This design was run with a modified .lib file in place of the original IHP SG13G2 PDK's. Gate delays, capacitances and power were changed (see the excerpt below), so these are not the results of the original IHP SG13G2. The PDK's .lef, .gds and wire RC files are unchanged.

--- config.mk ---
export PLATFORM = ihp-sg13g2
export DESIGN_NAME = mux8_rr_arbiter_flat
export DESIGN_NICKNAME = d
export VERILOG_FILES = /design/src/rtl/mux8_rr_arbiter_if.sv /design/src/rtl/mux8_rr_arbiter.sv /design/src/flat_wrapper.sv
export SDC_FILE = /design/constraint.sdc
export NUM_CORES = 1
export LEC_CHECK = 0
export BUFFER_PORTS_ARGS = -buffer_cell sg13g2_buf_4
export CORE_MARGIN = 20
export CORE_UTILIZATION = 31
export CTS_CLUSTER_DIAMETER = 60
export CTS_CLUSTER_SIZE = 7
export DETAILED_ROUTE_END_ITERATION = 8
export LIB_FILES = /design/modified/sg13g2_stdcell_typ_1p20V_25C.lib
export PLACE_DENSITY = 0.55
export SYNTH_ARGS = -nofsm -noshare
export SYNTH_HDL_FRONTEND = slang
export SYNTH_SLANG_ARGS = --single-unit
--- constraint.sdc ---
create_clock -name clk -period 2.4 [get_ports clk]
set_clock_uncertainty 0.1 [all_clocks]
set_input_delay 0.24 -clock clk [delete_from_list [all_inputs] [get_ports clk]]
set_output_delay 0.24 -clock clk [all_outputs]
set_load 0.1 [all_outputs]
--- src/rtl/mux8_rr_arbiter_if.sv ---
// Bus between the requesters and the round-robin arbiter for the shared 8-to-1 mux.
// The requesters (master) drive req. The arbiter (slave) drives the grant and the mux selects.
interface mux8_rr_arbiter_if;
    logic [7:0] req;
    logic [7:0] gnt;
    logic       s2;
    logic       s1;
    logic       s0;
    logic       busy;
    logic       timeout;

    modport master (
        output req,
        input  gnt, s2, s1, s0, busy, timeout
    );

    modport slave (
        input  req,
        output gnt, s2, s1, s0, busy, timeout
    );
endinterface

--- src/rtl/mux8_rr_arbiter.sv ---
// Round-robin arbiter that owns the select lines of a shared 8-to-1 mux.
// A grant lasts until its owner releases or it has run MAX_HOLD cycles, and a one-cycle gap follows every grant.
module mux8_rr_arbiter #(
    parameter int MAX_HOLD = 16
) (
    input  logic               clk,
    input  logic               rst,
    mux8_rr_arbiter_if.slave   bus
);

    typedef enum logic [1:0] {
        IDLE  = 2'd0,
        GRANT = 2'd1,
        GAP   = 2'd2
    } state_t;

    localparam logic [7:0] HOLD_LAST = 8'(MAX_HOLD - 1);

    state_t     state;
    logic [7:0] gnt;
    logic [2:0] sel;
    logic       busy;
    logic       timeout;
    logic [7:0] cnt;
    logic [2:0] ptr;

    logic       win_found;
    logic [2:0] win_idx;
    logic [2:0] cand;

    // Search starts one past the last winner, so the last winner is always checked last.
    always_comb begin
        win_found = 1'b0;
        win_idx   = ptr;
        cand      = ptr;
        for (int i = 1; i <= 8; i++) begin
            cand = ptr + 3'(i);
            if (!win_found && bus.req[cand]) begin
                win_found = 1'b1;
                win_idx   = cand;
            end
        end
    end

    always_ff @(posedge clk or posedge rst) begin
        if (rst) begin
            state   <= IDLE;
            gnt     <= 8'h00;
            sel     <= 3'd0;
            busy    <= 1'b0;
            timeout <= 1'b0;
            cnt     <= 8'd0;
            ptr     <= 3'd7;
        end else begin
            timeout <= 1'b0;
            case (state)
                IDLE, GAP: begin
                    if (win_found) begin
                        state <= GRANT;
                        gnt   <= 8'(1) << win_idx;
                        sel   <= win_idx;
                        ptr   <= win_idx;
                        cnt   <= 8'd0;
                        busy  <= 1'b1;
                    end else begin
                        state <= IDLE;
                        gnt   <= 8'h00;
                        busy  <= 1'b0;
                    end
                end
                GRANT: begin
                    // A release wins over an expiry in the same cycle, so no timeout is reported then.
                    if (!bus.req[ptr]) begin
                        state <= GAP;
                        gnt   <= 8'h00;
                        busy  <= 1'b1;
                    end else if (cnt == HOLD_LAST) begin
                        state   <= GAP;
                        gnt     <= 8'h00;
                        busy    <= 1'b1;
                        timeout <= 1'b1;
                    end else begin
                        cnt <= cnt + 8'd1;
                    end
                end
                default: begin
                    state <= IDLE;
                    gnt   <= 8'h00;
                    busy  <= 1'b0;
                end
            endcase
        end
    end

    assign bus.gnt     = gnt;
    assign bus.s2      = sel[2];
    assign bus.s1      = sel[1];
    assign bus.s0      = sel[0];
    assign bus.busy    = busy;
    assign bus.timeout = timeout;

endmodule

--- src/flat_wrapper.sv ---
// flat-port wrapper written by rule: the top's interface ports become plain ports
module mux8_rr_arbiter_flat 
#(
    parameter int MAX_HOLD = 16
)
  (clk, rst, bus_req, bus_gnt, bus_s2, bus_s1, bus_s0, bus_busy, bus_timeout);
  mux8_rr_arbiter_if bus_i ();
  input  logic clk;
  input  logic rst;
  input wire logic [$bits(bus_i.req)-1:0] bus_req;
  output wire logic [$bits(bus_i.gnt)-1:0] bus_gnt;
  output wire logic [$bits(bus_i.s2)-1:0] bus_s2;
  output wire logic [$bits(bus_i.s1)-1:0] bus_s1;
  output wire logic [$bits(bus_i.s0)-1:0] bus_s0;
  output wire logic [$bits(bus_i.busy)-1:0] bus_busy;
  output wire logic [$bits(bus_i.timeout)-1:0] bus_timeout;
  assign bus_i.req = bus_req;
  assign bus_gnt = bus_i.gnt;
  assign bus_s2 = bus_i.s2;
  assign bus_s1 = bus_i.s1;
  assign bus_s0 = bus_i.s0;
  assign bus_busy = bus_i.busy;
  assign bus_timeout = bus_i.timeout;
  mux8_rr_arbiter #(.MAX_HOLD(MAX_HOLD)) u_core (.clk(clk), .rst(rst), .bus(bus_i));
endmodule
--- ihp-sg13g2_excerpts/config.mk ---
# Some lines of ihp-sg13g2/config.mk
# A value set with ?= is a default, which the design's own settings replace.
export DONT_USE_CELLS += \
sg13g2_lgcp_1 \
sg13g2_sighold \
sg13g2_slgcp_1 \
sg13g2_dfrbp_2
export MIN_ROUTING_LAYER    ?= Metal2
export MAX_ROUTING_LAYER    ?= Metal5
--- ihp-sg13g2_excerpts/tech.lef ---
# Some lines of ihp-sg13g2/lef/sg13g2_tech.lef
LAYER Metal1
  TYPE ROUTING ;
  DIRECTION HORIZONTAL ;
  PITCH 0.42 ;
  WIDTH 0.16 ;
END Metal1
LAYER Metal2
  TYPE ROUTING ;
  DIRECTION VERTICAL ;
  PITCH 0.48 ;
  WIDTH 0.20 ;
END Metal2
LAYER Metal3
  TYPE ROUTING ;
  DIRECTION HORIZONTAL ;
  PITCH 0.42 ;
  WIDTH 0.20 ;
END Metal3
LAYER Metal4
  TYPE ROUTING ;
  DIRECTION VERTICAL ;
  PITCH 0.48 ;
  WIDTH 0.20 ;
END Metal4
LAYER Metal5
  TYPE ROUTING ;
  DIRECTION HORIZONTAL ;
  PITCH 0.42 ;
  WIDTH 0.20 ;
END Metal5
# Some lines of ihp-sg13g2/lef/sg13g2_stdcell.lef
SITE CoreSite
  CLASS CORE ;
  SIZE 0.48 BY 3.78 ;
END CoreSite
--- ihp-sg13g2_excerpts/setRC.tcl ---
# Some lines of ihp-sg13g2/setRC.tcl
# Resistance in kohm and capacitance in pF, per um of wire. Final timing uses extracted values instead.
set_layer_rc -layer Metal2 -resistance 2.53519E-03 -capacitance 1.69121E-04
set_layer_rc -layer Metal3 -resistance 1.54329E-03 -capacitance 1.82832E-04
set_layer_rc -layer Metal4 -resistance 6.31424E-04 -capacitance 1.66454E-04
set_layer_rc -layer Metal5 -resistance 6.84051E-04 -capacitance 8.57431E-05
set_wire_rc -signal -resistance 2.07259E-03 -capacitance 1.73072E-04
set_wire_rc -clock -resistance 2.48603E-03 -capacitance 1.44812E-04
--- ihp-sg13g2_excerpts/modified/cells.lib ---
/* Modified .lib (not the original IHP SG13G2 values) */
/* Excerpt of the modified library that the flow read. It holds, for a selection of cell families,
   the type with the most total area after synthesis of run 1. Some cells of the worst setup path
   after synthesis of run 1 are included. Some of that path's arcs have their delay table, with only
   the index points near the path's slews and loads. Of an arc's conditions, only those that set its
   delay on the path are kept. Further tables are examples, with their first few index points only.
   Other cells, attributes and tables are omitted. */
/* /design/modified/sg13g2_stdcell_typ_1p20V_25C.lib (modified) */
library (sg13g2_stdcell_typ_1p20V_25C) {
  delay_model : table_lookup;
  capacitive_load_unit (1,pf);
  leakage_power_unit : "1pW";
  time_unit : "1ns";
  voltage_unit : "1V";
  input_threshold_pct_fall : 50;
  input_threshold_pct_rise : 50;
  nom_voltage : 1.2;
  output_threshold_pct_fall : 50;
  output_threshold_pct_rise : 50;
  slew_lower_threshold_pct_fall : 20;
  slew_lower_threshold_pct_rise : 20;
  slew_upper_threshold_pct_fall : 80;
  slew_upper_threshold_pct_rise : 80;
  power_lut_template (POWER_7x7ds1) {
    variable_1 : input_transition_time;
    variable_2 : total_output_net_capacitance;
  }
  lu_table_template (TIMING_DELAY_7x7ds1) {
    variable_1 : input_net_transition;
    variable_2 : total_output_net_capacitance;
  }
  power_lut_template (passive_POWER_7x1ds1) {
    variable_1 : input_transition_time;
  }
  cell (sg13g2_a21o_1) {
    area : 12.7008;
    pin (X) {
      direction : "output";
      function : "((A1*A2)+B1)";
      max_capacitance : 0.3;
      timing () {
        related_pin : "A2";
        timing_sense : positive_unate;
        timing_type : combinational;
        when : "!B1";
        cell_rise (TIMING_DELAY_7x7ds1) {
          index_1 ("0.0186, 0.0966");
          index_2 ("0.001, 0.0234");
          values ( \
            "0.0829971, 0.152172", \
            "0.115553, 0.185144" \
          );
        }
      }
    }
    pin (A1) {
      direction : "input";
      capacitance : 0.0026904;
      rise_capacitance : 0.00268288;
      fall_capacitance : 0.00269794;
    }
    pin (A2) {
      direction : "input";
      capacitance : 0.00277927;
      rise_capacitance : 0.00282288;
      fall_capacitance : 0.00273565;
    }
    pin (B1) {
      direction : "input";
      capacitance : 0.00260531;
      rise_capacitance : 0.002669;
      fall_capacitance : 0.00254164;
    }
  }
  cell (sg13g2_a21oi_1) {
    area : 9.072;
    cell_leakage_power : 114.477;
    pin (Y) {
      direction : "output";
      function : "!((A1*A2)+B1)";
      max_capacitance : 0.3;
    }
    pin (A1) {
      direction : "input";
      capacitance : 0.00298378;
      rise_capacitance : 0.00295606;
      fall_capacitance : 0.0030115;
    }
    pin (A2) {
      direction : "input";
      capacitance : 0.003019;
      rise_capacitance : 0.00306486;
      fall_capacitance : 0.00297313;
    }
    pin (B1) {
      direction : "input";
      capacitance : 0.00284951;
      rise_capacitance : 0.00291931;
      fall_capacitance : 0.00277971;
    }
  }
  cell (sg13g2_and3_1) {
    area : 12.7008;
    cell_leakage_power : 107.063;
    pin (X) {
      direction : "output";
      function : "(A*B*C)";
      max_capacitance : 0.3;
      timing () {
        related_pin : "A";
        timing_sense : positive_unate;
        timing_type : combinational;
        cell_rise (TIMING_DELAY_7x7ds1) {
          index_1 ("0.0186, 0.0966");
          index_2 ("0.001, 0.0234");
          values ( \
            "0.0943954, 0.173783", \
            "0.127785, 0.207709" \
          );
        }
      }
    }
    pin (A) {
      direction : "input";
      capacitance : 0.00220608;
      rise_capacitance : 0.00219988;
      fall_capacitance : 0.00221226;
    }
    pin (B) {
      direction : "input";
      capacitance : 0.00218754;
      rise_capacitance : 0.00222418;
      fall_capacitance : 0.00215089;
    }
    pin (C) {
      direction : "input";
      capacitance : 0.00219456;
      rise_capacitance : 0.00224165;
      fall_capacitance : 0.00214746;
    }
  }
  cell (sg13g2_buf_16) {
    area : 45.36;
    cell_leakage_power : 1607.05;
    pin (X) {
      direction : "output";
      function : "A";
      max_capacitance : 4.8;
      timing () {
        related_pin : "A";
        timing_sense : positive_unate;
        timing_type : combinational;
        cell_rise (TIMING_DELAY_7x7ds1) {
          index_1 ("0.0186, 0.0966");
          index_2 ("0.001, 0.3744");
          values ( \
            "0.0710814, 0.165026", \
            "0.118885, 0.214346" \
          );
        }
      }
    }
    pin (A) {
      direction : "input";
      capacitance : 0.0161974;
      rise_capacitance : 0.016469;
      fall_capacitance : 0.0159258;
    }
  }
  cell (sg13g2_dfrbpq_1) {
    area : 48.9888;
    cell_leakage_power : 352.256;
    pin (Q) {
      direction : "output";
      function : "IQ";
      max_capacitance : 0.3;
      timing () {
        related_pin : "CLK";
        timing_sense : non_unate;
        timing_type : rising_edge;
        cell_rise (TIMING_DELAY_7x7ds1) {
          index_1 ("0.0186, 0.0966, 0.174");
          index_2 ("0.001, 0.0234");
          values ( \
            "0.176633, 0.250358", \
            "0.219088, 0.293463", \
            "0.248094, 0.322332" \
          );
        }
      }
    }
    pin (CLK) {
      direction : "input";
      capacitance : 0.00315744;
      rise_capacitance : 0.00338506;
      fall_capacitance : 0.00289187;
      internal_power () {
        rise_power (passive_POWER_7x1ds1) {
          index_1 ("0.0186, 0.0966, 0.174");
          values ( \
            "0.0171225, 0.0165238, 0.0165647" \
          );
        }
      }
    }
    pin (D) {
      direction : "input";
      capacitance : 0.00161837;
      rise_capacitance : 0.00160686;
      fall_capacitance : 0.00162988;
    }
    pin (RESET_B) {
      direction : "input";
      capacitance : 0.00579879;
      rise_capacitance : 0.00581011;
      fall_capacitance : 0.00578935;
    }
    ff (IQ,IQN) {
      clear : "RESET_B'";
      clocked_on : "CLK";
      next_state : "D";
    }
  }
  cell (sg13g2_inv_1) {
    area : 5.4432;
    cell_leakage_power : 64.8933;
    pin (Y) {
      direction : "output";
      function : "!(A)";
      max_capacitance : 0.3;
      timing () {
        related_pin : "A";
        timing_sense : negative_unate;
        timing_type : combinational;
        cell_rise (TIMING_DELAY_7x7ds1) {
          index_1 ("0.0186, 0.0966, 0.174");
          index_2 ("0.001, 0.0234, 0.039");
          values ( \
            "0.0191252, 0.0789541, 0.119167", \
            "0.0370451, 0.118462, 0.160278", \
            "0.0459971, 0.149758, 0.19645" \
          );
        }
      }
    }
    pin (A) {
      direction : "input";
      capacitance : 0.0031542;
      rise_capacitance : 0.00321112;
      fall_capacitance : 0.00309728;
    }
  }
  cell (sg13g2_mux2_1) {
    area : 18.144;
    pin (X) {
      direction : "output";
      function : "(!S*A0)+(S*A1)";
      max_capacitance : 0.3;
      timing () {
        related_pin : "S";
        timing_sense : negative_unate;
        timing_type : combinational;
        when : "(A0 * !A1)";
        cell_fall (TIMING_DELAY_7x7ds1) {
          index_1 ("0.0186, 0.0966");
          index_2 ("0.001, 0.0234");
          values ( \
            "0.112272, 0.165794", \
            "0.139314, 0.192778" \
          );
        }
      }
    }
    pin (A0) {
      direction : "input";
      capacitance : 0.00311422;
      rise_capacitance : 0.00316177;
      fall_capacitance : 0.00306665;
    }
    pin (A1) {
      direction : "input";
      capacitance : 0.00323076;
      rise_capacitance : 0.00327813;
      fall_capacitance : 0.0031834;
    }
    pin (S) {
      direction : "input";
      capacitance : 0.00565635;
      rise_capacitance : 0.00570818;
      fall_capacitance : 0.00560451;
    }
  }
  cell (sg13g2_mux4_1) {
    area : 38.1024;
    cell_leakage_power : 548.67;
    pin (X) {
      direction : "output";
      function : "(A0*(!S0*!S1))+(A1*(S0*!S1))+(A2*(!S0*S1))+(A3*(S0*S1))";
      max_capacitance : 0.3;
      internal_power () {
        related_pin : "S1";
        rise_power (POWER_7x7ds1) {
          index_1 ("0.0186, 0.0966, 0.174");
          index_2 ("0.001, 0.0234");
          values ( \
            "0.0129395, 0.0134601", \
            "0.01345, 0.0140805", \
            "0.0139232, 0.0144001" \
          );
        }
      }
    }
    pin (A0) {
      direction : "input";
      capacitance : 0.00311629;
      rise_capacitance : 0.00316499;
      fall_capacitance : 0.00306759;
    }
    pin (A1) {
      direction : "input";
      capacitance : 0.00309091;
      rise_capacitance : 0.00313662;
      fall_capacitance : 0.00304521;
    }
    pin (A2) {
      direction : "input";
      capacitance : 0.00311478;
      rise_capacitance : 0.00316154;
      fall_capacitance : 0.00306802;
    }
    pin (A3) {
      direction : "input";
      capacitance : 0.00318395;
      rise_capacitance : 0.0032294;
      fall_capacitance : 0.00313849;
    }
    pin (S0) {
      direction : "input";
      capacitance : 0.00923863;
      rise_capacitance : 0.0110103;
      fall_capacitance : 0.00746693;
    }
    pin (S1) {
      direction : "input";
      capacitance : 0.00562022;
      rise_capacitance : 0.0056821;
      fall_capacitance : 0.00555834;
    }
  }
  cell (sg13g2_nand2_1) {
    area : 7.2576;
    cell_leakage_power : 103.994;
    pin (Y) {
      direction : "output";
      function : "!(A*B)";
      max_capacitance : 0.3;
    }
    pin (A) {
      direction : "input";
      capacitance : 0.00328996;
      rise_capacitance : 0.00333751;
      fall_capacitance : 0.00324241;
    }
    pin (B) {
      direction : "input";
      capacitance : 0.00339506;
      rise_capacitance : 0.00352947;
      fall_capacitance : 0.00326063;
    }
  }
  cell (sg13g2_nand2b_1) {
    area : 9.072;
    pin (Y) {
      direction : "output";
      function : "!(!A_N*B)";
      max_capacitance : 0.3;
      timing () {
        related_pin : "A_N";
        timing_sense : positive_unate;
        timing_type : combinational;
        cell_fall (TIMING_DELAY_7x7ds1) {
          index_1 ("0.0186, 0.0966, 0.174");
          index_2 ("0.001, 0.0234");
          values ( \
            "0.0626503, 0.158686", \
            "0.0948581, 0.191487", \
            "0.11484, 0.211766" \
          );
        }
      }
    }
    pin (A_N) {
      direction : "input";
      capacitance : 0.00255609;
      rise_capacitance : 0.00259019;
      fall_capacitance : 0.00252198;
    }
    pin (B) {
      direction : "input";
      capacitance : 0.00344892;
      rise_capacitance : 0.00358383;
      fall_capacitance : 0.00331403;
    }
  }
  cell (sg13g2_nor2_1) {
    area : 7.2576;
    cell_leakage_power : 57.2172;
    pin (Y) {
      direction : "output";
      function : "!(A+B)";
      max_capacitance : 0.3;
      timing () {
        related_pin : "A";
        timing_sense : negative_unate;
        timing_type : combinational;
        cell_rise (TIMING_DELAY_7x7ds1) {
          index_1 ("0.0186, 0.0966, 0.174");
          index_2 ("0.001, 0.0234, 0.039");
          values ( \
            "0.039431, 0.162542, 0.246934", \
            "0.061674, 0.191798, 0.276474", \
            "0.0737599, 0.217324, 0.30308" \
          );
        }
      }
    }
    pin (A) {
      direction : "input";
      capacitance : 0.00304068;
      rise_capacitance : 0.00301218;
      fall_capacitance : 0.00306918;
    }
    pin (B) {
      direction : "input";
      capacitance : 0.00291906;
      rise_capacitance : 0.00299277;
      fall_capacitance : 0.00284534;
    }
  }
  cell (sg13g2_o21ai_1) {
    area : 9.072;
    cell_leakage_power : 75.984;
    pin (Y) {
      direction : "output";
      function : "!((A1+A2)*B1)";
      max_capacitance : 0.3;
      timing () {
        related_pin : "A2";
        timing_sense : negative_unate;
        timing_type : combinational;
        cell_rise (TIMING_DELAY_7x7ds1) {
          index_1 ("0.0186, 0.0966, 0.174");
          index_2 ("0.001, 0.0234");
          values ( \
            "0.0836318, 0.309401", \
            "0.125693, 0.360349", \
            "0.155215, 0.410117" \
          );
        }
      }
      internal_power () {
        related_pin : "B1";
        rise_power (POWER_7x7ds1) {
          index_1 ("0.0186, 0.0966");
          index_2 ("0.001, 0.0234, 0.039");
          values ( \
            "0.00157079, 0.00204713, 0.00204006", \
            "0.00142854, 0.00182821, 0.00186435" \
          );
        }
      }
    }
    pin (A1) {
      direction : "input";
      capacitance : 0.00350641;
      rise_capacitance : 0.00360275;
      fall_capacitance : 0.00341008;
    }
    pin (A2) {
      direction : "input";
      capacitance : 0.00347422;
      rise_capacitance : 0.00366864;
      fall_capacitance : 0.00327981;
    }
    pin (B1) {
      direction : "input";
      capacitance : 0.00333802;
      rise_capacitance : 0.0034316;
      fall_capacitance : 0.00324443;
    }
  }
  cell (sg13g2_or3_1) {
    area : 12.7008;
    cell_leakage_power : 90.223;
    pin (X) {
      direction : "output";
      function : "(A+B+C)";
      max_capacitance : 0.3;
    }
    pin (A) {
      direction : "input";
      capacitance : 0.00262017;
      rise_capacitance : 0.00263086;
      fall_capacitance : 0.0026095;
    }
    pin (B) {
      direction : "input";
      capacitance : 0.00255291;
      rise_capacitance : 0.00259002;
      fall_capacitance : 0.00251579;
    }
    pin (C) {
      direction : "input";
      capacitance : 0.00242711;
      rise_capacitance : 0.00252438;
      fall_capacitance : 0.00232985;
    }
  }
  cell (sg13g2_or4_1) {
    area : 14.5152;
    pin (X) {
      direction : "output";
      function : "(A+B+C+D)";
      max_capacitance : 0.3;
      timing () {
        related_pin : "A";
        timing_sense : positive_unate;
        timing_type : combinational;
        cell_fall (TIMING_DELAY_7x7ds1) {
          index_1 ("0.0186, 0.0966, 0.174");
          index_2 ("0.001, 0.0234");
          values ( \
            "0.234769, 0.344348", \
            "0.267763, 0.377315", \
            "0.291563, 0.401903" \
          );
        }
      }
    }
    pin (A) {
      direction : "input";
      capacitance : 0.00261373;
      rise_capacitance : 0.00262703;
      fall_capacitance : 0.00260043;
    }
    pin (B) {
      direction : "input";
      capacitance : 0.00252212;
      rise_capacitance : 0.00255757;
      fall_capacitance : 0.00248668;
    }
    pin (C) {
      direction : "input";
      capacitance : 0.00248903;
      rise_capacitance : 0.00254052;
      fall_capacitance : 0.00243755;
    }
    pin (D) {
      direction : "input";
      capacitance : 0.00240611;
      rise_capacitance : 0.00251144;
      fall_capacitance : 0.00230079;
    }
  }
  cell (sg13g2_xor2_1) {
    area : 14.5152;
    cell_leakage_power : 134.916;
    pin (X) {
      direction : "output";
      function : "(A^B)";
      max_capacitance : 0.3;
      timing () {
        related_pin : "A";
        timing_sense : non_unate;
        timing_type : combinational;
        cell_rise (TIMING_DELAY_7x7ds1) {
          index_1 ("0.0186, 0.0966, 0.174");
          index_2 ("0.001, 0.0234, 0.039");
          values ( \
            "0.0616625, 0.2002, 0.295085", \
            "0.0917066, 0.234955, 0.330148", \
            "0.110093, 0.264212, 0.360201" \
          );
        }
      }
    }
    pin (A) {
      direction : "input";
      capacitance : 0.00603253;
      rise_capacitance : 0.00610433;
      fall_capacitance : 0.00596072;
    }
    pin (B) {
      direction : "input";
      capacitance : 0.00539239;
      rise_capacitance : 0.00547761;
      fall_capacitance : 0.00530717;
    }
  }
}
Results with the modified .lib:
=== Word level (Yosys, flattened, before mapping) ===
Index checks and enable logic that the tools add are counted.

* Register bits after elaboration: 26
* Bits of input ports: 10
* Output and inout port bits: 13
* Word-level logic and storage cells: 101

* $add $sub $neg: 8
* $lt $le $gt $ge: 8
* Eq/ne operators: 7
* Shifts and indexed selects: 1
* Mux-type cells: 51
* Reductions and logical operators: 19

{| class="wikitable"
|+ Operators with widths
! cell !! number
|-
| two-way mux 8 bit || 6
|-
| less-than comparator 3 x 4 -> 1 bit (second input constant) || 8
|-
| case mux 8 bit (2 select lines) || 2
|-
| binary-select mux 1 bit (select 3 bit) || 8
|-
| two-way mux 3 bit || 8
|-
| two-way mux 1 bit || 23
|-
| adder 3 bit (second input constant) || 4
|-
| adder 8 x 1 -> 8 bit (second input constant) || 1
|-
| == test 8 x 4 -> 1 bit (second input constant) || 1
|-
| left shift 1 x 3 -> 8 bit (first input constant) || 1
|-
| logical AND 1 bit || 7
|-
| logical NOT 1 bit || 7
|-
| adder 3 x 2 -> 3 bit (second input constant) || 2
|-
| two-way mux 2 bit || 2
|-
| inequality test 2 x 1 -> 1 bit (second input constant) || 2
|-
| case mux 2 bit (2 select lines) || 1
|-
| AND reduction 4 bit || 1
|-
| adder 3 x 1 -> 3 bit (second input constant) || 1
|-
| inequality test 3 bit (second input constant) || 1
|-
| == test 2 x 1 -> 1 bit (second input constant) || 1
|-
| == test 2 bit (second input constant) || 1
|-
| logical NOT 2 bit || 1
|-
| inequality test 2 bit (second input constant) || 1
|-
| case mux 1 bit (2 select lines) || 1
|-
| 3 further kinds || 3
|}

=== Longest topological paths before layout ===
Gate-level depths: netlist of run 1.

* Depth in word-level cells: 28
* Mapped depth: 11

=== Worst setup path before layout of run 1 ===
OpenSTA, ideal clock, no wires.

* Kind: reg-to-reg
* Start: register u_core.ptr[1]
* End: register u_core.gnt[5], in the netlist u_core.bus.gnt[5]
* Setup time: 0.155 ns
* Arrival time: 1.616 ns
* Required time: 2.145 ns
* Setup slack: 0.529 ns
* Stages on the path, launching flop included: 12
* Cell sequence: dfrbpq_1 -> buf_16 -> buf_16 -> mux2_2 -> mux4_1 -> inv_1 -> a21o_1 -> mux2_1 -> or4_1 -> buf_4 -> nand2b_1 -> o21ai_1

* Word-level cells in the longest chain between the ends: 28

{| class="wikitable"
|+ RTL lines
! item !! line !! text
|-
| start: declaration || mux8_rr_arbiter.sv:25 || <nowiki>logic [2:0] ptr;</nowiki>
|-
| start signal: assignment || mux8_rr_arbiter.sv:62 || <nowiki>ptr <= win_idx;</nowiki>
|-
| adder 3 x 1 -> 3 bit || mux8_rr_arbiter.sv:37 || <nowiki>cand = ptr + 3'(i);</nowiki>
|-
| binary-select mux 1 bit (select 3 bit) || mux8_rr_arbiter.sv:38 || <nowiki>if (!win_found && bus.req[cand]) begin</nowiki>
|-
| two-way mux 1 bit (implied by the code) || mux8_rr_arbiter.sv:38 ||
|-
| two-way mux 1 bit || mux8_rr_arbiter.sv:38 ||
|-
| logical NOT 1 bit || mux8_rr_arbiter.sv:38 ||
|-
| logical AND 1 bit || mux8_rr_arbiter.sv:38 ||
|-
| two-way mux 1 bit || mux8_rr_arbiter.sv:38 ||
|-
| logical NOT 1 bit || mux8_rr_arbiter.sv:38 ||
|-
| (+12 left out) || - ||
|-
| logical AND 1 bit || mux8_rr_arbiter.sv:38 ||
|-
| two-way mux 1 bit || mux8_rr_arbiter.sv:38 ||
|-
| logical NOT 1 bit || mux8_rr_arbiter.sv:38 ||
|-
| logical AND 1 bit || mux8_rr_arbiter.sv:38 ||
|-
| two-way mux 3 bit || mux8_rr_arbiter.sv:38 ||
|-
| left shift 1 x 3 -> 8 bit || mux8_rr_arbiter.sv:60 || <nowiki>gnt <= 8'(1) << win_idx;</nowiki>
|-
| two-way mux 8 bit || mux8_rr_arbiter.sv:58 || <nowiki>if (win_found) begin</nowiki>
|-
| case mux 8 bit (2 select lines) || mux8_rr_arbiter.sv:56 || <nowiki>case (state)</nowiki>
|-
| end signal: assignment || mux8_rr_arbiter.sv:60 ||
|-
| end: declaration || mux8_rr_arbiter.sv:20 || <nowiki>logic [7:0] gnt;</nowiki>
|}

Several ways; a longest one is shown, not always the timed one. The select of a mux whose other input is x is not followed.
A chain may end at the register's enable or synchronous reset.

=== Worst setup path in the final report of run 1 ===
* Start: register u_core.ptr[2]
* End: register u_core.gnt[7], in the netlist u_core.bus.gnt[7]

The elaborated chain is that of the path after synthesis.

=== The excerpt's cells in the synthesized netlist of run 1 ===
{| class="wikitable"
|+ Cells by type
! library cell !! number !! area (um^2)
|-
| dfrbpq_1 || 26 || 1273.7
|-
| mux4_1 || 11 || 419.1
|-
| o21ai_1 || 17 || 154.2
|-
| mux2_1 || 8 || 145.2
|-
| nand2_1 || 20 || 145.2
|-
| nor2_1 || 18 || 130.6
|-
| a21oi_1 || 13 || 117.9
|-
| a21o_1 || 8 || 101.6
|-
| buf_16 || 2 || 90.7
|-
| xor2_1 || 6 || 87.1
|-
| inv_1 || 12 || 65.3
|-
| nand2b_1 || 7 || 63.5
|-
| and3_1 || 4 || 50.8
|-
| or3_1 || 4 || 50.8
|-
| or4_1 || 1 || 14.5
|-
| types not in the excerpt (19) || 77 || 899.7
|-
| all cells || 234 || 3810.0
|}

=== Worst setup path after synthesis of run 1, arc by arc ===
OpenSTA, ideal clock, no wires.

* Kind: reg-to-reg
* Launch clock arrival: 0.0000 ns

{| class="wikitable"
|+ Arcs
! library cell !! pins !! edges !! input transition (ns) !! load capacitance (pF) !! arc delay (ns) !! arrival at the output (ns)
|-
| dfrbpq_1 || CLK->Q || rise->rise || 0.0000 || 0.0165 || 0.2173 || 0.2173
|-
| buf_16 || A->X || rise->rise || 0.0865 || 0.0448 || 0.1238 || 0.3412
|-
| buf_16 || A->X || rise->rise || 0.0356 || 0.0543 || 0.0950 || 0.4362
|-
| mux2_2 || S->X || rise->fall || 0.0357 || 0.0122 || 0.1511 || 0.5873
|-
| mux4_1 || A1->X || fall->fall || 0.0413 || 0.0084 || 0.1595 || 0.7468
|-
| inv_1 || A->Y || fall->rise || 0.0450 || 0.0092 || 0.0498 || 0.7966
|-
| a21o_1 || A2->X || rise->rise || 0.0462 || 0.0088 || 0.1186 || 0.9152
|-
| mux2_1 || S->X || rise->fall || 0.0500 || 0.0026 || 0.1270 || 1.0422
|-
| or4_1 || A->X || fall->fall || 0.0282 || 0.0034 || 0.2504 || 1.2926
|-
| buf_4 || A->X || fall->fall || 0.0546 || 0.0188 || 0.1170 || 1.4096
|-
| nand2b_1 || A_N->Y || fall->fall || 0.0387 || 0.0066 || 0.0948 || 1.5044
|-
| o21ai_1 || A2->Y || fall->rise || 0.0583 || 0.0016 || 0.1113 || 1.6157
|}

* Arrival time: 1.6157 ns
* Required time: 2.1449 ns
* Setup slack: 0.5292 ns

Results with the modified .lib:
==> results of run 1 <==
worst max path at each step:
stage | start | endpoint | slack, ns | cells past startpoint
floorplan | u_core.ptr[1]$_DFFE_PP1P_ | u_core.bus.gnt[5]$_DFFE_PP0P_ | 0.53 | 11
global placement | u_core.ptr[2]$_DFFE_PP1P_ | u_core.bus.gnt[5]$_DFFE_PP0P_ | 0.29 | 9
detailed placement | u_core.ptr[0]$_DFFE_PP1P_ | u_core.bus.gnt[2]$_DFFE_PP0P_ | 0.25 | 9
CTS | u_core.ptr[0]$_DFFE_PP1P_ | u_core.bus.gnt[2]$_DFFE_PP0P_ | 0.24 | 9
global route | u_core.ptr[0]$_DFFE_PP1P_ | u_core.bus.gnt[2]$_DFFE_PP0P_ | 0.09 | 9
finish | u_core.ptr[2]$_DFFE_PP1P_ | u_core.bus.gnt[7]$_DFFE_PP0P_ | 0.22 | 9
critical path: stages, from the launching register on:
cell and delay, ns:
dfrbpq_1 0.28, buf_1 0.35, nand3b_1 0.17, a21oi_2 0.14, or3_1 0.22, nor3_1 0.06
mux2_1 0.10, or4_1 0.36, nand2b_1 0.14, o21ai_1 0.13
cell type report:
| type | instances | share of cell area [%] |
|---|---|---|
| clock buffers | 5 | 1.76 |
| multi-input cells | 177 | 53.3 |
| clock inverters | 2 | 0.264 |
| inverters | 12 | 1.58 |
| repair buffers | 47 | 12.3 |
| flip-flops and latches | 26 | 30.8 |
stage by stage:
stage               hold slack, ns  setup slack (ns)  cells
floorplan                    0.223             0.529    234
global placement             0.219             0.288    262
detailed placement           0.215             0.254    262
CTS                          0.226             0.245    269
global route                 0.227            0.0873    269
finish                       0.227             0.219    269
routing by layer:
| layer | GRT usage [%] | part of all wire [%] | vias to the layer above |
|---|---|---|---|
| Metal4 | 0 | 0.78 | 0 |
| Metal3 | 7.02 | 47 | 18 |
| Metal5 | 0 | 0 | - |
| Metal1 | - | - | 938 |
| Metal2 | 11.0 | 52 | 833 |
logic make-up (layout without fill, tap and decap cells):
logic type             Yosys count  after routing
multiplexers                    24             24
XOR/XNOR                        10             10
AO/OA/AOI/OAI                   51             51
flip-flops                      26             26
AND/OR/NAND/NOR                 92             92
buffers and inverters           31             66
layout by cell type, fill, tap and decap left out, drive strengths merged, types with 8 or more instances in the layout:
master | synthesis | layout
buf | 19 | 52
dfrbpq | 26 | 26
nand2 | 20 | 20
nor2 | 18 | 18
o21ai | 17 | 17
inv | 12 | 14
a21oi | 14 | 14
mux2 | 13 | 13
mux4 | 11 | 11
nor2b | 9 | 9
a21o | 8 | 8
Yosys cell counts, types with 6 or more instances:
cell / number
dfrbpq_1: 26
xor2_1: 6
o21ai_1: 17
a21oi_1: 13
a22oi_1: 7
mux2_1: 8
inv_1: 12
buf_2: 10
nor2b_1: 9
nor2_1: 18
nand2_1: 20
mux4_1: 11
nand2b_1: 7
a21o_1: 8
power groups by stage:
| stage | logic (W) | registers (W) | clock network (W) |
|---|---|---|---|
| 6_report | 0.00194 | 0.00122 | 0.000201 |
| 4_1_cts | 0.00194 | 0.00122 | 0.000206 |
| 2_1_floorplan | 0.00158 | 0.00139 | 0 |
| 3_3_place_gp | 0.00195 | 0.00124 | 0 |
| 5_1_grt | 0.00208 | 0.00123 | 0.000223 |
| 3_5_place_dp | 0.00193 | 0.00124 | 0 |
state kept, by name, summed over array words and instances (netlist names):
register            cells
u_core.ptr              3
u_core.bus.busy         1
u_core.sel              3
u_core.cnt              8
u_core.state            2
u_core.bus.timeout      1
u_core.bus.gnt          8
==> summary.md, run 1 <==
| Metric | Value |
|---|---|
| Run status | completed |
| Reg-to-Reg Start | u_core.ptr[2]$_DFFE_PP1P_ |
| Vias/cell | 6.65 |
| Post-Syn Instances | 234 |
| P_int | 0.00226 W |
| XOR/XNOR share of the synthesized area | 3.81% |
| Gp weighted congestion | 0.478 |
| PwrDens | 814 mW/mm^2 |
| Mean Syn Cell Area | 16.3 sq um |
| Clock transition at the registers of the reported paths | 0.06 ns |
| Compound-gate portion of the synthesized area | 14.1% |
| Clk sinks | 26 |
| Pwr Total | 0.00336 W |
| Worst vdd ir | 6.12 mV |
| Synth warn | 1 |
| Nets | 279 |
| Total number of vias | 1789 |
| Sequential share of the synthesized area | 33.4% |
| CTS tree | done |
| Initial drt markers | 115 |
| Arrival time worst endpoint | 2.19 ns |
| Setup tns final | 0 ns |
| #FFs+latches synth | 26 |
| Lkg Pwr | 579 nW |
| Port Buffers | 22 |
| Final-report max-slew violation count | 0 |
| Tot GR Track Use | 4.38% |
| Area leader, netlist | dfrbpq_1 |
| Metal4 WL | 55 microns |
| Sequential Power Share | 36.4% |
| Metal2 wire length | 3.72 mm |
| Mapped cell area | 0.00381 sq mm |
| Area contributors post-synth | dfrbpq_1, mux4_1, o21ai_1, mux2_1, nand2_1 |
| Tap cells | 0 |
| Crit start category | register |
| Library cells used by synthesis | 34 |
| HP Class | in -> async |
| CP required | 2.40 ns |
| GRT overflow | 0 |
| Resize count post-CTS | 0 |
| Comb pwr share | 57.6% |
| Area grow syn2layout | 8.38% |
| Detailed placer's ending HPWL | 5.64 mm |
| First-pass GRT wire length | 11.4 mm |
| CP endpoint kind | register |
| Worst Reg-to-Reg Cells | 9 |
| Vias in the first global route | 1853 |
| Synth Net Count | 244 |
| Die width | 151 microns |
| CTS root buf | buf_4 |
| RSZ-0062 raised after global routing | no |
| Initial antenna violation count | 0 |
| Pre-Repair DR Iteration Count | 4 |
| Clock Latency Late Sink | 0.26 ns |
| Ratio of cells with drive above 1 in the final layout | 14.1% |
| Final setup violation count | 0 |
| Setup CP Type | reg -> reg |
| Ant diodes | 0 |
| Hold Fails Final Rpt | 0 |
| Design area | 0.00413 sq mm |
| Pin count of the biggest net entering global routing | 9 |
| Clock power share | 6.0% |
| Metal3 wire len | 3.31 mm |
| Max-fanout violation count | 0 |
| Number of filler cells placed in the layout | 784 |
| Total Wirelength | 7.08 mm |
| Remaining DRCs | 0 |
| Slew @ Worst Pin | 0.347 ns |
| Prevailing post-synth register cell | dfrbpq_1 |
| Switching power of the nets | 0.00110 W |
| # rows | 28 |
| Util after Layout | 35.3% |
| DP Area | 0.00405 sq mm |
| Sw frac | 32.8% |
| Multiplexer share of the synthesized area | 17.4% |
| Storage element area | 0.00127 sq mm |
| Core area | 0.0117 sq mm |
| Post CTS Setup Buffer Count | 0 |
| Drt wl/cell | 26.3 microns |
| Die span in y | 151 microns |
| Main combinational cell family by area after synthesis | simple AND/OR/NAND/NOR gates |
| CP Max Fanout | 8 |
| Initial Util | 32.6% |
| Die footprint | 0.0228 sq mm |
| Final worst path period need | 2.18 ns |
| Achievable Freq | 458 MHz |
| CTS H-Tree Depth | 2 |
| Simple-Gate Fraction of Synth Area | 22.4% |
| Worst r2r dst | u_core.bus.gnt[7]$_DFFE_PP0P_ |
| Synth top area share | 33.4% |
| Clock buffer depth | 2 |
| Number of buffers created by CTS | 5 |
| Crit share post-route | 90.9% |
| Maximum capacitance violations | 0 |
| Relative slew slack | 86.1% |
| Cts hold-fix bufs | 0 |
| R2r setup slk | 0.22 ns |
| Routed Antenna Nets | 0 |
| I/O pins | 23 |
| Footprint of the multi-input gates | 0.00220 sq mm |
No activity file was read; power rests on OpenSTA's default activity.
==> inputs of run 2 (changes only) <==
==> constraint.sdc (replaced) <==
create_clock -name clk -period 2.55 [get_ports clk]
set_clock_uncertainty 0.1 [all_clocks]
set_input_delay 0.255 -clock clk [delete_from_list [all_inputs] [get_ports clk]]
set_output_delay 0.255 -clock clk [all_outputs]
set_load 0.1 [all_outputs]
Results with the modified .lib:
==> run 2 against run 1 <==
  * Wire length increased by 0.34%
  * Power decreased by 5.6%
  * Cell count decreased by 0.37%
  * Largest power group unchanged
  * Count of clock-buffer cells in the layout unchanged
  * Worst setup slack improved by 0.10 ns
==> summary.md, run 2 (synthesized netlist as in run 1, its figures left out) <==
| Metric | Value |
|---|---|
| Run status | completed |
| Setup CP Type | reg -> reg |
| Remaining DRCs | 0 (unchanged) |
| # rows | 28 (unchanged) |
| Ratio of cells with drive above 1 in the final layout | 13.8% (-0.32 points) |
| I/O pins | 23 (unchanged) |
| HP Class | reg -> reg |
| Die footprint | 0.0228 sq mm (unchanged) |
| Final worst path period need | 2.23 ns (+0.0496 ns) |
| Initial Util | 32.6% (unchanged) |
| Clock Latency Late Sink | 0.25 ns (about the same) |
| Tap cells | 0 (unchanged) |
| First-pass GRT wire length | 11.5 mm (+0.38%) |
| Post CTS Setup Buffer Count | 0 (unchanged) |
| CTS H-Tree Depth | 2 (unchanged) |
| Crit path cell chain | buf_1 > mux2_2 > mux4_1 > nor4_2 > nand4_1 > nand4_1 > and3_1 > nand2_1 > o21ai_1 |
| Setup tns final | 0 ns (unchanged) |
| P_int | 0.00213 W (-5.8%) |
| Most common cell after layout, fill and taps aside | buf_4 |
| Port Buffers | 22 (unchanged) |
| Post-placement cell count | 261 (-0.38%) |
| Crit start category | register |
| Cts hold-fix bufs | 0 (unchanged) |
| Nets | 278 (-0.36%) |
| Max-fanout violation count | 0 (unchanged) |
| Worst vdd ir | 6.28 mV (+2.7%) |
| Die width | 151 microns (unchanged) |
| CP endpoint kind | register |
| Routed Antenna Nets | 0 (unchanged) |
| Vias/cell | 6.61 (-0.64%) |
| Drt wl/cell | 26.5 microns (+0.71%) |
| Achievable Freq | 448 MHz (-2.2%) |
| Crit-path most repeated cell | nand4_1 |
| Ant diodes | 0 (unchanged) |
| Total Wirelength | 7.10 mm (+0.34%) |
| GRT overflow | 0 (unchanged) |
| Final-report max-slew violation count | 0 (unchanged) |
| Top Registers | u_core.bus.gnt x8, u_core.cnt x8 |
| Clock buffer depth | 2 (unchanged) |
| CP required | 2.54 ns (+0.14 ns) |
| CTS tree | done |
| Tot GR Track Use | 4.35% (-0.036 points) |
| Final setup violation count | 0 (unchanged) |
| Buf/Inv on CP | 1 (unchanged) |
| Initial drt markers | 112 (-2.6%) |
| Clock transition at the registers of the reported paths | 0.07 ns (about the same) |
| Clock power share | 6.0% (about the same) |
| Most frequent cells in the layout | buf_4, dfrbpq_1, buf_1 |
| Initial antenna violation count | 0 (unchanged) |
| CP Max Fanout | 8 (unchanged) |
| Number of buffers created by CTS | 5 (unchanged) |
| Slew @ Worst Pin | 0.317 ns (-0.0305 ns) |
| Pwr Total | 0.00317 W (-5.6%) |
| Lkg Pwr | 581 nW (+0.30%) |
| Relative slew slack | 87.4% (+1.2 points) |
| Arrival time worst endpoint | 2.22 ns (+0.03 ns) |
| Pin count of the biggest net entering global routing | 9 (unchanged) |
| Crit path largest cell delay | 0.33 ns (-0.03 ns) |
| Die span in y | 151 microns (unchanged) |
| Core area | 0.0117 sq mm (unchanged) |
| Hold Fails Final Rpt | 0 (unchanged) |
| Post-Layout Cell Count | 268 (-0.37%) |
| Switching power of the nets | 0.00104 W (-5.2%) |
| Sw frac | 32.9% (+0.14 points) |
| Resize count post-CTS | 0 (unchanged) |
| Area grow syn2layout | 8.14% |
| Maximum capacitance violations | 0 (unchanged) |
| Gp weighted congestion | 0.478 (about the same) |
| Pre-Repair DR Iteration Count | 4 (unchanged) |
| Total number of vias | 1771 (-1.0%) |
| RSZ-0062 raised after global routing | no |
| Crit-path slowest cell | buf_1 |
| Clk sinks | 26 (unchanged) |
| Detailed placer's ending HPWL | 5.68 mm (+0.75%) |
| Vias in the first global route | 1878 (+1.3%) |
| PwrDens | 770 mW/mm^2 (-5.4%) |
| CTS root buf | buf_4 |
| Sequential Power Share | 36.2% (-0.2 points) |
| Comb pwr share | 57.8% (+0.2 points) |
| CP delay by family, top | simple AND/OR/NAND/NOR gates |
| Crit share post-route | 87.5% (-3.4 points) |
## run 2: path summary, 6_finish.rpt
path                                              from                            end  slack, ns  cells past startpoint
min in group asynchronous                          rst    u_core.bus.busy$_DFFE_PP0P_       0.29                      2
min reg2reg                u_core.bus.busy$_DFFE_PP0P_    u_core.bus.busy$_DFFE_PP0P_       0.23                      2
max reg2reg                  u_core.ptr[1]$_DFFE_PP1P_  u_core.bus.gnt[2]$_DFFE_PP0P_       0.32                      9
max in group asynchronous                          rst  u_core.bus.gnt[6]$_DFFE_PP0P_       1.63                      3
min                        u_core.bus.busy$_DFFE_PP0P_    u_core.bus.busy$_DFFE_PP0P_       0.23                      2
max                          u_core.ptr[1]$_DFFE_PP1P_  u_core.bus.gnt[2]$_DFFE_PP0P_       0.32                      9
## run 2: final cells by class
type                            instances  area (sq um)
Fill cell                             790          7560
Timing Repair Buffer                   46           497
Clock buffer                            5          72.6
Clock inverter                          2          10.9
Multi-Input combinational cell        177          2200
Sequential cell                        26          1270
Inverter                               12          65.3
## run 2: worst reg2reg max path, stage by stage (launching register included)
cell and delay [ns]:
dfrbpq_1 0.28, buf_1 0.33, mux2_2 0.22, mux4_1 0.22, nor4_2 0.17, nand4_1 0.14, nand4_1 0.11, and3_1 0.23
nand2_1 0.10, o21ai_1 0.16
## run 2: power by group through the flow
stage          clock network, W  registers [W]  logic (W)
2_1_floorplan                 0        0.00131    0.00149
3_3_place_gp                  0        0.00116    0.00184
3_5_place_dp                  0        0.00117    0.00183
4_1_cts                0.000195        0.00115    0.00184
5_1_grt                0.000210        0.00116    0.00197
6_report               0.000190        0.00115    0.00183
## run 2: metal layers
layer / wire, microns / vias up / global-route usage (%)
Metal1: - / 935 / -
Metal2: 3780 / 823 / 10.7
Metal3: 3270 / 13 / 7.09
Metal4: 59 / 0 / 0
Metal5: 0 / - / 0
## run 2: stage by stage
stage / hold WS (ns) / setup WS (ns) / util (%) / area [sq um]
2_1_floorplan: 0.223 / 0.679 / - / 3810
3_3_place_gp: 0.214 / 0.330 / 34.5 / 4040
3_5_place_dp: 0.211 / 0.349 / 34.5 / 4040
4_1_cts: 0.232 / 0.322 / 35.3 / 4120
5_1_grt: 0.248 / 0.135 / 35.3 / 4120
6_report: 0.229 / 0.319 / 35.3 / 4120
==> inputs of run 3 (changes only) <==
--- a/config.mk
+++ b/config.mk
@@ -9,10 +9,11 @@
 export CORE_MARGIN = 20
 export CORE_UTILIZATION = 31
 export CTS_CLUSTER_DIAMETER = 60
-export CTS_CLUSTER_SIZE = 7
+export CTS_CLUSTER_SIZE = 8
 export DETAILED_ROUTE_END_ITERATION = 8
 export LIB_FILES = /design/modified/sg13g2_stdcell_typ_1p20V_25C.lib
 export PLACE_DENSITY = 0.55
+export RECOVER_POWER = 50
 export SYNTH_ARGS = -nofsm -noshare
 export SYNTH_HDL_FRONTEND = slang
 export SYNTH_SLANG_ARGS = --single-unit
==> constraint.sdc (replaced) <==
create_clock -name clk -period 2.55 [get_ports clk]
set_clock_uncertainty 0.1 [all_clocks]
set_input_delay 0.255 -clock clk [delete_from_list [all_inputs] [get_ports clk]]
set_output_delay 0.255 -clock clk [all_outputs]
set_load 0.005 [all_outputs]
Results with the modified .lib:
==> run 3 against run 2 <==
  * Critical path depth unchanged
  * Critical endpoint unchanged
  * Register-to-register slack about the same
  * Sequential power about the same
  * Highest routed layer unchanged
==> summary.md, run 3 (synthesized netlist as in run 1, its figures left out) <==
| Metric | Value |
|---|---|
| Ratio of cells with drive above 1 in the final layout | 11.2% (-2.6 points) |
| Arrival time worst endpoint | 2.21 ns (about the same) |
| CP Max Fanout | 8 (unchanged) |
| Port Buffers | 22 (unchanged) |
| Clock Latency Late Sink | 0.25 ns (about the same) |
| Routed Antenna Nets | 0 (unchanged) |
| RSZ-0062 raised after global routing | no |
| CP required | 2.53 ns (about the same) |
| Storage element area | 0.00127 sq mm (unchanged) |
| Clock power share | 6.3% (+0.3 points) |
| Most common cell after layout, fill and taps aside | dfrbpq_1 |
| Hold_sp | u_core.bus.busy$_DFFE_PP0P_ |
| GRT overflow | 0 (unchanged) |
| First-pass GRT wire length | 11.5 mm (unchanged) |
| Setup crit start | u_core.ptr[1]$_DFFE_PP1P_ |
| Maximum capacitance violations | 0 (unchanged) |
| Die footprint | 0.0228 sq mm (unchanged) |
| Hold Fails Final Rpt | 0 (unchanged) |
| Lkg Pwr | 579 nW (-0.24%) |
| Resize count post-CTS | 0 (unchanged) |
| Nets | 278 (unchanged) |
| Vias/cell | 6.61 (unchanged) |
| Initial drt markers | 101 (-9.8%) |
| Sequential Power Share | 38.2% (+2.0 points) |
| Ant diodes | 0 (unchanged) |
| Core area | 0.0117 sq mm (unchanged) |
| Pre-Repair DR Iteration Count | 4 (unchanged) |
| Setup CP Type | reg -> reg |
| Sw frac | 29.4% (-3.5 points) |
| Drt wl/cell | 26.4 microns (-0.24%) |
| Total Wirelength | 7.09 mm (-0.24%) |
| Most frequent cells in the layout | dfrbpq_1, buf_1, nand2_1, buf_4, nor2_1 |
| Initial antenna violation count | 0 (unchanged) |
| Worst vdd ir | 6.17 mV (-1.8%) |
| Max layer used | Metal4 |
| Final-report max-slew violation count | 0 (unchanged) |
| Achievable Freq | 449 MHz (+0.22%) |
| Crit path largest cell delay | 0.33 ns (about the same) |
| Relative slew slack | 87.4% (about the same) |
| Metal4 WL | 90 microns (+53%) |
| Die width | 151 microns (unchanged) |
| CTS H-Tree Depth | 2 (unchanged) |
| Initial Util | 32.6% (unchanged) |
| Total number of vias | 1771 (unchanged) |
| Tap cells | 0 (unchanged) |
| HP Class | reg -> reg |
| Pin count of the biggest net entering global routing | 9 (unchanged) |
| Cts hold-fix bufs | 0 (unchanged) |
| Util after Layout | 35.3% (unchanged) |
| CTS root buf | buf_4 |
| Remaining DRCs | 0 (unchanged) |
| Clk sinks | 26 (unchanged) |
| Final setup violation count | 0 (unchanged) |
| Crit start category | register |
| Run status | completed |
| PwrDens | 729 mW/mm^2 (-5.4%) |
| Vias in the first global route | 1878 (unchanged) |
| Crit-path most repeated cell | nand4_1 |
| Clock transition at the registers of the reported paths | 0.07 ns (about the same) |
| Crit-path slowest cell | buf_1 |
| CTS tree | done |
| Comb pwr share | 55.5% (-2.3 points) |
| Max-fanout violation count | 0 (unchanged) |
| Tot GR Track Use | 4.35% (unchanged) |
| Detailed placer's ending HPWL | 5.68 mm (unchanged) |
| # rows | 28 (unchanged) |
| Post CTS Setup Buffer Count | 0 (unchanged) |
| Metal3 wire len | 3.25 mm (-0.61%) |
| Crit path cell chain | buf_1 > mux2_2 > mux4_1 > nor4_2 > nand4_1 > nand4_1 > and3_1 > nand2_1 > o21ai_1 |
| Setup tns final | 0 ns (unchanged) |
| P_int | 0.00212 W (-0.41%) |
| Switching power of the nets | 0.000883 W (-15%) |
| Die span in y | 151 microns (unchanged) |
| Top Registers | u_core.bus.gnt x8, u_core.cnt x8 |
| Footprint of the multi-input gates | 0.00220 sq mm (unchanged) |
| Slew @ Worst Pin | 0.316 ns (-0.000734 ns) |
| Crit share post-route | 87.3% (-0.19 points) |
| Metal2 wire length | 3.75 mm (-0.74%) |
| Number of filler cells placed in the layout | 790 (unchanged) |
| Area grow syn2layout | 8.14% (unchanged) |
| Pwr Total | 0.00300 W (-5.4%) |
| Reg-to-Reg Start | u_core.ptr[1]$_DFFE_PP1P_ |
| I/O pins | 23 (unchanged) |
| Gp weighted congestion | 0.478 (unchanged) |
| Final worst path period need | 2.23 ns (-0.00491 ns) |
| CP endpoint kind | register |
| Number of buffers created by CTS | 5 (unchanged) |
| Clock buffer depth | 2 (unchanged) |
==> run 3: changes by cell type in the layout (fill, tap and decap cells not counted), sizes merged <==
cell         previous run  this run
buf                    51        44
dlygate4sd2             0         7
==> run 3: per-stage QoR <==
stage / cells / area, sq um / hold WS, ns / setup slack (ns)
after floorplan: 234 / 3810 / 0.197 / 0.679
final: 268 / 4120 / 0.224 / 0.324
after detailed placement: 261 / 4040 / 0.211 / 0.349
after global routing: 268 / 4120 / 0.242 / 0.135
after CTS: 268 / 4120 / 0.232 / 0.322
after global placement: 261 / 4040 / 0.214 / 0.330
==> run 3: worst paths after layout <==
| path | to | slack (ns) | depth (start not counted) |
|---|---|---|---|
| worst max-delay path | u_core.bus.gnt[2]$_DFFE_PP0P_ | 0.32 | 9 |
| worst min-delay path | u_core.bus.busy$_DFFE_PP0P_ | 0.22 | 2 |
| worst max register to register | u_core.bus.gnt[2]$_DFFE_PP0P_ | 0.32 | 9 |
| worst min register to register | u_core.bus.busy$_DFFE_PP0P_ | 0.22 | 2 |
| max in group asynchronous | u_core.bus.gnt[6]$_DFFE_PP0P_ | 1.46 | 3 |
| min in group asynchronous | u_core.bus.busy$_DFFE_PP0P_ | 0.47 | 2 |
==> run 3: metal layers <==
layer	GRT usage [%]	vias up
Metal5	0	-
Metal4	0	0
Metal3	7.09	15
Metal2	10.7	823
Metal1	-	933
==> run 3: area by class of cell <==
class / count / area share (%)
Clock buffer: 5 / 1.76
Clock inverter: 2 / 0.264
Inverter: 12 / 1.59
Multi-Input combinational cell: 177 / 53.4
Sequential cell: 26 / 30.9
Timing Repair Buffer: 46 / 12.1
==> run 3: power groups by stage <==
stage                     Sequential [W]  Clock [W]  Combinational [W]
final                            0.00115   0.000190            0.00167
after global routing             0.00116   0.000210            0.00180
after CTS                        0.00115   0.000195            0.00167
after detailed placement         0.00117          0            0.00167
after global placement           0.00116          0            0.00167
after floorplan                  0.00115          0            0.00149
==> run 3: worst max-delay path: cells and delay by family, from the launching register on <==
family,cells,cell delay [ns]
DFF,1,0.28
and+or+nand+nor,5,0.74
muxes,2,0.44
buffers and inverters,1,0.33
AOI/OAI and AO/OA,1,0.16
